$ cat config.mk
export PLATFORM = ihp-sg13g2
export DESIGN_NAME = regfile_param
export DESIGN_NICKNAME = d
export VERILOG_FILES = /design/src/rtl/regfile_param.sv
export SDC_FILE = /design/constraint.sdc
export NUM_CORES = 1
export LEC_CHECK = 0
export BUFFER_PORTS_ARGS = -buffer_cell sg13g2_buf_4
export CORE_ASPECT_RATIO = 2
export CORE_MARGIN = 20
export CORE_UTILIZATION = 57
export DETAILED_ROUTE_END_ITERATION = 10
export GPL_ROUTABILITY_DRIVEN = 0
export PLACE_DENSITY_LB_ADDON = 0.3
export SYNTH_ARGS = -nofsm -noshare
export SYNTH_HDL_FRONTEND = slang
export SYNTH_SLANG_ARGS = --single-unit
$ cat constraint.sdc
create_clock -name clk -period 1.25 [get_ports clk]
set_input_delay 0 -clock clk [delete_from_list [all_inputs] [get_ports clk]]
set_output_delay 0 -clock clk [all_outputs]
set_load 0.03 [all_outputs]
$ cat src/rtl/regfile_param.sv
// Parametrised general/temporary register file with shared function and wrap flag.
// Optional macro REGFILE_BYPASS_EN forwards next values of enabled registers to read ports.
module regfile_param #(
   parameter int W  = 8,
   parameter int NR = 4,
   parameter int NT = 4,
   parameter int SW = $clog2(NR+NT)
) (
   input  logic          clk,
   input  logic          rst_n,
   input  logic [W-1:0]  i_data,
   input  logic [1:0]    fun_sel,
   input  logic [NR-1:0] r_sel,
   input  logic [NT-1:0] t_sel,
   input  logic [SW-1:0] o1_sel,
   input  logic [SW-1:0] o2_sel,
   output logic [W-1:0]  o1,
   output logic [W-1:0]  o2,
   output logic          o1_zero,
   output logic          o2_zero,
   output logic          wrap
);

   localparam int N = NR + NT;

   // Unified index: k < NT is T(k+1), k >= NT is R(k-NT+1)
   logic [W-1:0] r_reg [N];
   logic         r_wrap;
   logic [W-1:0] w_nxt [N];
   logic [W-1:0] w_rd  [N];
   logic [N-1:0] w_en;
   logic [N-1:0] w_wrp;
   logic [W-1:0] w_o1;
   logic [W-1:0] w_o2;

   // Map MSB-first select vectors onto the unified index
   always_comb begin
      w_en = '0;
      for (int k = 0; k < NT; k++) w_en[k] = t_sel[NT-1-k];
      for (int j = 0; j < NR; j++) w_en[NT+j] = r_sel[NR-1-j];
   end

   // Shared function result and wrap detection per register
   always_comb begin
      for (int k = 0; k < N; k++) begin
         w_nxt[k] = r_reg[k];
         w_wrp[k] = 1'b0;
         case (fun_sel)
            2'b00: w_nxt[k] = '0;
            2'b01: w_nxt[k] = i_data;
            2'b10: begin
               w_nxt[k] = r_reg[k] - W'(1);
               w_wrp[k] = w_en[k] && (r_reg[k] == '0);
            end
            default: begin
               w_nxt[k] = r_reg[k] + W'(1);
               w_wrp[k] = w_en[k] && (r_reg[k] == '1);
            end
         endcase
      end
   end

   // Register state and one-cycle wrap pulse
   always_ff @(posedge clk or negedge rst_n) begin
      if (!rst_n) begin
         for (int k = 0; k < N; k++) r_reg[k] <= '0;
         r_wrap <= 1'b0;
      end else begin
         for (int k = 0; k < N; k++)
            if (w_en[k]) r_reg[k] <= w_nxt[k];
         r_wrap <= |w_wrp;
      end
   end

   // Per-register read value, optionally forwarding the pending write
   always_comb begin
      for (int k = 0; k < N; k++) begin
`ifdef REGFILE_BYPASS_EN
         w_rd[k] = w_en[k] ? w_nxt[k] : r_reg[k];
`else
         w_rd[k] = r_reg[k];
`endif
      end
   end

   // Read muxes; unmatched selects and reset force zero
   always_comb begin
      w_o1 = '0;
      w_o2 = '0;
      for (int k = 0; k < N; k++) begin
         if (o1_sel == SW'(k)) w_o1 = w_rd[k];
         if (o2_sel == SW'(k)) w_o2 = w_rd[k];
      end
      if (!rst_n) begin
         w_o1 = '0;
         w_o2 = '0;
      end
   end

   assign o1      = w_o1;
   assign o2      = w_o2;
   assign o1_zero = (w_o1 == '0);
   assign o2_zero = (w_o2 == '0);
   assign wrap    = r_wrap;

endmodule

# [Word-level counts from Yosys, hierarchy flattened]
# Cells that the tools add are included.
# W data, S select, Z words.
[totals] elab_cells=114 regBits=65 input_bits=26 out_inout_bits=19
[classes] n_reduce_logical=31 n_eq_ne=24 add_sub_neg=16 muxes=34
[op_table] cell="$pmux W8 S3" n=8
[op_table] cell="$mux W8" n=18
[op_table] cell="$logic_not A8 Y1" n=10
[op_table] cell="$add A8 B1 Y8 const B" n=8
[op_table] cell="$eq A8 B8 Y1 const B" n=8
[op_table] cell="$sub A8 B1 Y8 const B" n=8
[op_table] cell="$eq A3 B3 Y1 const B" n=8
[op_table] cell="$logic_and A1 B1 Y1" n=16
[op_table] cell="$pmux W1 S2" n=8
[op_table] cell="$eq A3 B2 Y1 const B" n=4
[op_table] cell="$reduce_or A8 Y1" n=1
[op_table] cell="$eq A3 B1 Y1 const B" n=2
[op_table] cell="$logic_not A3 Y1" n=2
[op_table] cell="$eq A2 B1 Y1 const B" n=1
[op_table] cell="$eq A2 B2 Y1 const B" n=1
[op_table] cell="$logic_not A2 Y1" n=1
[op_table] cell="$reduce_or A2 Y1" n=1

# [Depth between registers and ports, before layout]
# Gate-level depths: netlist (run 1).
[logic_depth] word_depth=11 depth_mapped=9 mapped_depth_nobuf=6

# [Worst setup path after synthesis (run 1)]
# OpenSTA, ideal clock, no wires.
[synth_timing] path_type="register to output" start="register r_reg[25] (netlist name)" end="output o1_zero" path_stages_with_launch=8 required_time_ns=1.250 n_path_buf=1 setup_slack_ns=-0.039 arrival_ns=1.289 cell_sequence="dfrbpq_1 buf_2 mux4_1 nand2_1 a21oi_1 nor2_1 nand3b_1 nor4_1"
[synth_via] elab_chain_len=6
[synth_lines] element="from (decl)" line="27" text="logic [W-1:0] r_reg [N];"
[synth_lines] element="from (signal, indexed assignment)" line="70" text="if (w_en[k]) r_reg[k] <= w_nxt[k];"
[synth_lines] element="$mux W8 (4 in a row)" line="91" text="if (o1_sel == SW'(k)) w_o1 = w_rd[k];"
[synth_lines] element="$mux W8" line="94" text="if (!rst_n) begin"
[synth_lines] element="named net o1[1]" line="17" text="output logic [W-1:0] o1,"
[synth_lines] element="$logic_not A8 Y1" line="102" text="assign o1_zero = (w_o1 == '0);"
[synth_lines] element="to (decl)" line="19" text="output logic o1_zero,"
# The timed path passes the listed nets, and every way through them passes these cells.

# [Worst setup path after layout (run 1)]
[layout_timing] start="register r_reg[9] (netlist name)" end="output o1_zero"
[layout_via] elab_chain_len=4
[layout_lines] element="$mux W8 (2 in a row)" line="91"
[layout_lines] element="$mux W8" line="94"
[layout_lines] element="$logic_not A8 Y1" line="102"
# No other way between the ends.

==> results of run 1 <==
cells by family after synthesis:
| kind of cell | count (synthesis) | share of synthesized area |
|---|---|---|
| DFF | 65 | 0.266 |
| xor gates and xnor gates | 18 | 0.0218 |
| muxes | 54 | 0.107 |
| AOI/OAI and AO/OA | 260 | 0.223 |
| and+or+nand+nor | 331 | 0.255 |
| buffers and inverters | 164 | 0.127 |
metal layers:
layer | GRT usage | vias to the layer above | routed length, um | part of all wire
Metal5 | 0 | - | 91 | 0.0026
Metal4 | 0.0384 | 21 | 6290 | 0.18
Metal2 | 0.361 | 3679 | 15900 | 0.46
Metal1 | - | 3547 | - | -
Metal3 | 0.168 | 801 | 12600 | 0.36
worst max-delay path: stages, from the launching register on:
cell and delay [ns]:
sg13g2_dfrbpq_2 0.19, sg13g2_buf_8 0.08, sg13g2_mux4_1 0.20, sg13g2_nand2_2 0.06, sg13g2_a21oi_2 0.08, sg13g2_nor2_2 0.11, sg13g2_nand3b_1 0.12, sg13g2_nor4_2 0.12
sg13g2_buf_4 0.15
through the flow:
step	worst slack (ns)	hold WS (ns)
after floorplan	0.00633	0.0970
after global placement	0.0290	0.207
after detailed placement	-0.00443	0.210
after CTS	-0.183	0.00921
after global routing	-0.259	0.0374
final	-0.170	0.0325
placed cells by master, fill, tap and decap left out, types with 34 or more instances in the layout:
cell and n:
sg13g2_buf_2 34, sg13g2_nor2_1 68, sg13g2_dfrbpq_2 34, sg13g2_nand3_1 35
sg13g2_buf_1 157, sg13g2_a21oi_1 76, sg13g2_buf_4 42, sg13g2_a22oi_1 41
sg13g2_o21ai_1 66, sg13g2_mux2_1 38, sg13g2_nand2_1 57, sg13g2_a21o_1 55
sg13g2_inv_1 57
area by class of cell:
| type | count | area [um2] | area share |
|---|---|---|---|
| sequential | 65 | 3250 | 0.221 |
| inverter | 45 | 250 | 0.0171 |
| clock buffer | 17 | 749 | 0.0511 |
| timing repair buffer | 268 | 2860 | 0.195 |
| multi-input combinational | 663 | 7470 | 0.510 |
| clock inverter | 15 | 81.6 | 0.00557 |
where the power goes:
| group | internal [mW] | switching, mW |
|---|---|---|
| logic | 1.38 | 1.41 |
| clock network | 1.95 | 0.870 |
| registers | 3.29 | 0.365 |
worst min-delay path by stage:
stage	to	slack, ns	cells past startpoint
final	r_reg[46]$_DFFE_PN0P_	0.03	5
after global routing	r_reg[37]$_DFFE_PN0P_	0.04	2
after CTS	r_reg[46]$_DFFE_PN0P_	0.009	5
after detailed placement	r_reg[21]$_DFFE_PN0P_	0.21	3
after global placement	r_reg[21]$_DFFE_PN0P_	0.21	3
after floorplan	r_reg[0]$_DFFE_PN0P_	0.1	0
what timing repair did:
item / 4_1_cts / 5_1_grt
hold buffers: 6 / 0
hold endpoints to repair: 12 / 0
resized for setup: 63 / 62
pin swaps: 14 / 29
setup buffers: 16 / 16
setup endpoints to repair: 14 / 39
==> reports/qor.yml, run 1 <==
max_slew_margin: 0.887
power_density_of_the_placed_cells_nw_per_um2: 632
yosys-top-cells-count: "sg13g2_a21oi_1, sg13g2_nor2_1, sg13g2_o21ai_1, sg13g2_dfrbpq_1, sg13g2_nand2_1"
detail_route.vias_per_cell: 7.50
finalSetupViolations: 7
timing.hold.worst.class: "in2reg"
syn-mean-instance-area_um2: 13.4
peak_supply_drop_uv: 16400
worstSetupEndpointType: "output pin"
power.static_leakage_nw: 481
antenna_found_initial: 0
violations: "max-fanout violations, negative setup slack"
core_um2: 20500
routed_wire_length_per_instance_um: 32.5
finalInstanceArea_um2: 14700
chipHeight_um: 245
critPathLaunch: "r_reg[9]$_DFFE_PN0P_"
die_w_um: 143
first_pass_iteration_count_of_the_detailed_router: 5
most_frequent_cell_after_synthesis: "sg13g2_a21oi_1"
final_antenna_net_count: 0
final.setup.worst_slack_ns: -0.170
clock-sinks: 65
synth.distinct_cells: 37
global_route.overflow_total: 0
cp_data_arrival_time_ns: 1.42
r2r-start: "r_reg[56]$_DFFE_PN0P_"
wirelength_um: 34900
clkLatencyLatePin_ns: 0.30
fmax_mhz: 704
drt-initial-drc-count: 841
post-route-min-period_ns: 1.42
layout.cells.non_filler: 1073
crit-reg2reg-capture: "r_reg[63]$_DFFE_PN0P_"
finalHoldViolCount: 0
initial_utilization: 0.586
post_layout_util: 0.716
netlist_area_um2: 12000
detailedPlacementHpwl_um: 27000
ctsHtreeMaxLevel: 4
clk_pin_slew_worst_paths_ns: 0.03
status: "finished with violations"
area.growth.synth_to_final_pct: 22.2
worst-slew-pin-transition_ns: 0.284
syn_nets: 918
postSynthCellCount: 892
grt_setup_unrepaired: "yes"
num-nets-final: 1086
ys_seq_area_frac: 0.266
placed_cell_area_um2: 13000
cts-root-to-sink-buffers: 2
number_of_placed_instances_with_taps_included: 1014
required_ns: 1.25
layout_worst_path_cycle_share: 1.14
timing.reg2reg.worst_path_depth: 9
layout.filler_cells: 959
synth_top_flop_cell: "sg13g2_dfrbpq_1"
synth_seq_cells: 65
synth.top_cells.by_area: "sg13g2_dfrbpq_1, sg13g2_a21oi_1, sg13g2_a21o_1"
drv_fanout: 1
timing_worst_setup_path_type: "reg2out"
drv_cap: 0
startpoint_type: "register"
regToRegSetupSlack_ns: -0.05
ant_diodes: 0
hold_path.startpoint: "i_data[6]"
number_of_global_route_vias_before_repair: 7133
post-route-drc-count: 0
tapcells_inserted: 0
timing_max_transition_violations_final: 0
fp.dieArea_um2: 35000
synth.top_cell.area_share: 0.266
clock-root-buffer: "sg13g2_buf_8"
design_power_total_mw: 9.27
synth.largest_area_cell: "sg13g2_dfrbpq_1"
tritoncts: "done"
timing.clock.skew_ns: 0.00635
fin_tns_setup_ns: -0.456
io-pin-count: 45
largest_register_ffs: 64
ys_warn_count: 1
placementRows: 53
io_buffer_count: 44
global_route.usage.total: 0.136
clock_buffers_created_by_tritoncts: 17
grt_first_pass_wirelength_um: 51900
drive_gt1_frac: 0.193
vias: 8048
path_max_fanout: 2
worst_setup_path_endpoint: "o1_zero"
grt_max_degree: 17
(Power assumes the default switching activity.)
==> run 2, diff against run 1 <==
--- a/config.mk
+++ b/config.mk
@@ -12,6 +12,7 @@
 export DETAILED_ROUTE_END_ITERATION = 10
 export GPL_ROUTABILITY_DRIVEN = 0
 export PLACE_DENSITY_LB_ADDON = 0.3
+export SKIP_CTS_REPAIR_TIMING = 1
 export SYNTH_ARGS = -nofsm -noshare
 export SYNTH_HDL_FRONTEND = slang
 export SYNTH_SLANG_ARGS = --single-unit
==> run 2 against run 1 <==
The run still ends with max-fanout violations, negative setup slack unresolved. Combinational power shrank 6%. Wire length fell by 2.1%. Design area down 1.9%. First-iteration DRC count decreased by 0.24%. Global-route usage fell by 0.30 points. Critical endpoint unchanged. Largest power group unchanged.
==> reports/qor.yml, run 2 (synthesized netlist as in run 1, its figures left out) <==
status: "finished with violations"
violations: "max-fanout violations, negative setup slack"
cpLargestDelayFamily: "simple AND/OR/NAND/NOR gates"
global_route.usage.total: 0.133
num-nets-final: 1079
layout_worst_path_cycle_share: 1.17
fmax_mhz: 687
finalSetupViolations: 6
path_max_fanout: 5
max_slew_margin: 0.886
cts-root-to-sink-buffers: 2
grt_first_pass_wirelength_um: 50800
io-pin-count: 45
finalHoldViolCount: 0
drt-initial-drc-count: 839
grt_max_degree: 17
ant_diodes: 0
io_buffer_count: 44
number_of_placed_instances_with_taps_included: 1014
global_route.overflow_total: 0
first_pass_iteration_count_of_the_detailed_router: 4
post-route-drc-count: 0
ctsHtreeMaxLevel: 4
cp_data_arrival_time_ns: 1.46
required_ns: 1.25
routed_wire_length_per_instance_um: 32.1
cp_buf_inv_count: 2
startpoint_type: "register"
wirelength_um: 34200
peak_supply_drop_uv: 16500
detailedPlacementHpwl_um: 27000
place_worst_setup_slack_ns: -0.00443
post-route-min-period_ns: 1.46
initial_utilization: 0.586
timing_max_transition_violations_final: 0
largest_register_ffs: 64
clock-sinks: 65
die_w_um: 143
chipHeight_um: 245
global_route.usage.metal4: 0.0387
mostFrequentLayoutCell: "sg13g2_buf_1"
core_um2: 20500
final.setup.worst_slack_ns: -0.206
vias: 7897
grt_setup_unrepaired: "yes"
timing.hold.worst.class: "in2reg"
worstSetupEndpointType: "output pin"
drive_gt1_frac: 0.168
timing_worst_setup_path_type: "reg2out"
clock_buffers_created_by_tritoncts: 17
area.growth.synth_to_final_pct: 19.9
final_antenna_net_count: 0
layout.cells.non_filler: 1066
power_density_of_the_placed_cells_nw_per_um2: 632
final_cell_mix: "sg13g2_buf_1, sg13g2_a21oi_1, sg13g2_nor2_1"
clk_pin_slew_worst_paths_ns: 0.03
number_of_global_route_vias_before_repair: 7067
critical_path.cell_chain: "buf_8 -> mux4_1 -> nand2_2 -> a21oi_2 -> nor2_2 -> nand3b_1 -> nor4_2 -> buf_4"
layout.filler_cells: 1002
design_power_total_mw: 9.09
fp.dieArea_um2: 35000
antenna_found_initial: 0
drv_fanout: 1
drv_cap: 0
cpMaxStageDelayCell: "sg13g2_mux4_1"
placementRows: 53
power.static_leakage_nw: 487
clkLatencyLatePin_ns: 0.30
tritoncts: "done"
timing.clock.skew_ns: 0.00641
tapcells_inserted: 0
grt_busiest_layer: "Metal2"
slowest_delay_ns: 0.21
worst-slew-pin-transition_ns: 0.285
global_route_metal2_utilization: 0.348
clock-root-buffer: "sg13g2_buf_8"
use_metal3: 0.167
detail_route.vias_per_cell: 7.41
==> run 2: cell count changes in the layout (fill, tap and decap cells not counted), sizes merged <==
cell / previous run / this run
buf: 279 / 272
==> run 2: report_power, final <==
group,internal [mW],total [mW],switching (mW)
Sequential,3.28,3.63,0.350
Combinational,1.26,2.63,1.37
Clock,1.95,2.82,0.874
Total,6.49,9.09,2.60
==> run 2: tightest hold or removal path: stages <==
cell            delay (ns)
sg13g2_buf_4          0.06
sg13g2_nand3_1        0.04
sg13g2_o21ai_1        0.05
sg13g2_a22oi_1        0.09
sg13g2_inv_1          0.04
==> run 2: cell type report <==
| type | instances | area (um2) | area share |
|---|---|---|---|
| Clock buffer | 17 | 749 | 0.0521 |
| Clock inverter | 15 | 81.6 | 0.00568 |
| Inverter | 45 | 247 | 0.0172 |
| Multi-Input combinational cell | 663 | 7430 | 0.517 |
| Sequential cell | 65 | 3240 | 0.225 |
| Timing Repair Buffer | 261 | 2640 | 0.183 |
==> run 2: stage by stage <==
stage	TNS, ns	area, um2	hold slack [ns]	util
3_5_place_dp	-0.00864	13000	0.210	0.634
2_1_floorplan	0	12000	0.0970	-
6_report	-0.532	14400	0.0286	0.702
3_3_place_gp	0	13000	0.207	0.634
5_1_grt	-1.34	14400	0.0427	0.702
4_1_cts	-1.18	13800	-0.113	0.674
==> run 2: final timing paths <==
check,slack [ns],end,from,depth (start not counted)
max reg2reg,0.03,r_reg[37]$_DFFE_PN0P_,r_reg[34]$_DFFE_PN0P_,6
min,0.03,r_reg[46]$_DFFE_PN0P_,i_data[6],5
min reg2reg,0.34,r_reg[10]$_DFFE_PN0P_,r_reg[10]$_DFFE_PN0P_,2
min in group asynchronous,0.05,r_reg[37]$_DFFE_PN0P_,rst_n,2
max in group asynchronous,0.63,r_reg[28]$_DFFE_PN0P_,rst_n,4
max,-0.21,o1_zero,r_reg[9]$_DFFE_PN0P_,8
==> run 2: per-layer routing <==
metal	share of wire	routed length (um)
Metal5	0.0013	46
Metal3	0.36	12500
Metal4	0.18	6020
Metal2	0.46	15600
==> run 3, diff against run 2 <==
--- a/config.mk
+++ b/config.mk
@@ -6,9 +6,11 @@
 export NUM_CORES = 1
 export LEC_CHECK = 0
 export BUFFER_PORTS_ARGS = -buffer_cell sg13g2_buf_4
+export CELL_PAD_IN_SITES_DETAIL_PLACEMENT = 0
+export CELL_PAD_IN_SITES_GLOBAL_PLACEMENT = 1
 export CORE_ASPECT_RATIO = 2
 export CORE_MARGIN = 20
-export CORE_UTILIZATION = 57
+export CORE_UTILIZATION = 45
 export DETAILED_ROUTE_END_ITERATION = 10
 export GPL_ROUTABILITY_DRIVEN = 0
 export PLACE_DENSITY_LB_ADDON = 0.3
==> run 3 against run 2 <==
The flow still finishes with violations (max-fanout violations, negative setup slack). Clock-buffer cell count stayed put. Critical path depth unchanged. Clock skew hardly changed. Register-to-register slack got worse by 0.11 ns. Clock power is essentially flat. Via count down 1.0%. Wire length increased by 4.4%. Design area up 3.1%. Critical path type unchanged. Highest routed layer unchanged.
==> reports/qor.yml, run 3 (synthesized netlist as in run 1, its figures left out) <==
r2r-start: "r_reg[1]$_DFFE_PN0P_"
status: "finished with violations"
regToRegSetupSlack_ns: -0.08
timing.hold.worst.class: "in2reg"
area.growth.synth_to_final_pct: 23.6
final_cell_mix: "sg13g2_buf_1, sg13g2_a21oi_1, sg13g2_o21ai_1"
timing.reg2reg.worst_path_depth: 10
largest_register_ffs: 64
wire_length_on_metal2_um: 17800
grt_setup_unrepaired: "yes"
global_route_metal2_utilization: 0.315
grt_busiest_layer: "Metal2"
drive_gt1_frac: 0.221
wirelength_um: 35700
clkLatencyLatePin_ns: 0.30
global_route.usage.metal4: 0.0161
first_pass_iteration_count_of_the_detailed_router: 4
seq_area_um2: 3250
path_max_fanout: 4
cts-root-to-sink-buffers: 2
drv_fanout: 1
cp_buf_inv_count: 2
io-pin-count: 45
cpMaxStageDelayCell: "sg13g2_nand4_1"
final_antenna_net_count: 0
cp_data_arrival_time_ns: 1.50
placementRows: 60
pwr-share-comb: 0.308
io_buffer_count: 44
worst-slew-pin-transition_ns: 0.447
ctsHtreeMaxLevel: 4
timing_max_transition_violations_final: 0
die_w_um: 155
peak_supply_drop_uv: 13200
timing_worst_setup_path_type: "reg2out"
power.static_leakage_nw: 808
post_layout_util: 0.567
mostFrequentLayoutCell: "sg13g2_buf_1"
post-route-min-period_ns: 1.50
global_route.usage.total: 0.113
clock-sinks: 65
share_clk_of_total_power: 0.303
p_switching_mw: 2.66
worstSetupEndpointType: "output pin"
crit-reg2reg-capture: "r_reg[5]$_DFFE_PN0P_"
detailedPlacementHpwl_um: 28100
timing.clock.skew_ns: 0.00646
initial_utilization: 0.459
number_of_placed_instances_with_taps_included: 1022
cpLargestDelayFamily: "simple AND/OR/NAND/NOR gates"
clock-root-buffer: "sg13g2_buf_8"
internal-power_mw: 6.67
tritoncts: "done"
violations: "max-fanout violations, negative setup slack"
max_slew_margin: 0.822
fp.dieArea_um2: 42100
drt-initial-drc-count: 788
fmax_mhz: 665
slowest_delay_ns: 0.23
grt_first_pass_wirelength_um: 51900
ant_diodes: 0
use_metal3: 0.144
core_um2: 26100
clock_buffers_created_by_tritoncts: 17
num-nets-final: 1100
drv_cap: 0
vias: 7818
critPathLaunch: "r_reg[45]$_DFFE_PN0P_"
post-route-drc-count: 0
multi_input_area_um2: 7500
layout_worst_path_cycle_share: 1.20
detail_route.vias_per_cell: 7.19
clk_pin_slew_worst_paths_ns: 0.03
crit_cells: 8
finalHoldViolCount: 0
finalSetupViolations: 9
layout.cells.non_filler: 1087
metal4_length_um: 4800
power_density_of_the_placed_cells_nw_per_um2: 629
number_of_global_route_vias_before_repair: 7004
required_ns: 1.25
final.setup.worst_slack_ns: -0.254
pwr-share-seq: 0.388
antenna_found_initial: 0
startpoint_type: "register"
tapcells_inserted: 0
worst_setup_path_endpoint: "o2_zero"
global_route.overflow_total: 0
routed_wire_length_per_instance_um: 32.8
layout.filler_cells: 1485
chipHeight_um: 271
fin_tns_setup_ns: -0.675
grt_max_degree: 17
metal3_length_um: 12900
swShare: 0.285
critical_path.cell_chain: "buf_2 -> mux4_1 -> nand2_1 -> a21oi_2 -> a21oi_1 -> nand4_1 -> nor3_2 -> buf_8"
run 3: changes by cell type in the layout (fill, tap and decap cells not counted), moves of 3 or more:
cell	change
sg13g2_nor2b_1	-4
sg13g2_nor2_1	-6
sg13g2_nor2_2	+6
sg13g2_buf_1	-12
sg13g2_buf_8	+6
sg13g2_nand2_2	+3
sg13g2_a21oi_2	+5
sg13g2_buf_2	+23
sg13g2_a21oi_1	-5
sg13g2_buf_4	+3
sg13g2_nor2b_2	+4
sg13g2_nand2_1	-3
sg13g2_dfrbpq_2	+8
sg13g2_dfrbpq_1	-8
run 3: layout make-up:
cell class / count / area share
flip-flops and latches: 65 / 0.219
repair buffers: 282 / 0.202
clock buffers: 17 / 0.0506
inverters: 45 / 0.0169
clock inverters: 15 / 0.00551
multi-input cells: 663 / 0.506
run 3: routing by layer:
layer,part of all wire,vias to the layer above
Metal3,0.36,584
Metal1,-,3572
Metal5,0.0035,-
Metal4,0.13,17
Metal2,0.50,3645
run 3: worst reg2reg max path, stage delays in order (launching register included):
cell	delay, ns
sg13g2_dfrbpq_2	0.19
sg13g2_buf_8	0.08
sg13g2_buf_1	0.07
sg13g2_buf_2	0.08
sg13g2_and4_1	0.16
sg13g2_buf_2	0.09
sg13g2_nor2_2	0.03
sg13g2_o21ai_1	0.15
sg13g2_a21oi_1	0.11
sg13g2_o21ai_1	0.10
sg13g2_nor2b_2	0.13
run 3: how the worst min path moves through the flow:
stage	slack, ns	cells after the start	startpoint	end
finish	0.03	5	i_data[6]	r_reg[46]$_DFFE_PN0P_
global route	0.02	3	t_sel[0]	r_reg[38]$_DFFE_PN0P_
CTS	-0.11	1	rst_n	r_reg[34]$_DFFE_PN0P_
detailed placement	0.21	3	r_sel[0]	r_reg[0]$_DFFE_PN0P_
global placement	0.20	3	r_sel[0]	r_reg[0]$_DFFE_PN0P_
floorplan	0.1	0	rst_n	r_reg[0]$_DFFE_PN0P_
run 3: power by group through the flow:
| stage | Combinational [mW] | Sequential [mW] | Clock, mW |
|---|---|---|---|
| 3_5_place_dp | 2.47 | 3.57 | 0 |
| 2_1_floorplan | 1.89 | 3.33 | 0 |
| 4_1_cts | 2.48 | 3.55 | 2.85 |
| 6_report | 2.87 | 3.62 | 2.83 |
| 5_1_grt | 3.09 | 3.66 | 2.94 |
| 3_3_place_gp | 2.41 | 3.55 | 0 |
run 3: stage by stage:
stage	setup WS, ns	power, mW	instance area [um2]	hold slack (ns)
after floorplan	0.00633	5.22	12000	0.0970
after global placement	-0.0268	5.96	13100	0.201
after detailed placement	-0.0917	6.03	13100	0.209
after CTS	-0.326	8.88	13900	-0.115
after global routing	-0.319	9.69	14800	0.0173
final	-0.254	9.33	14800	0.0328
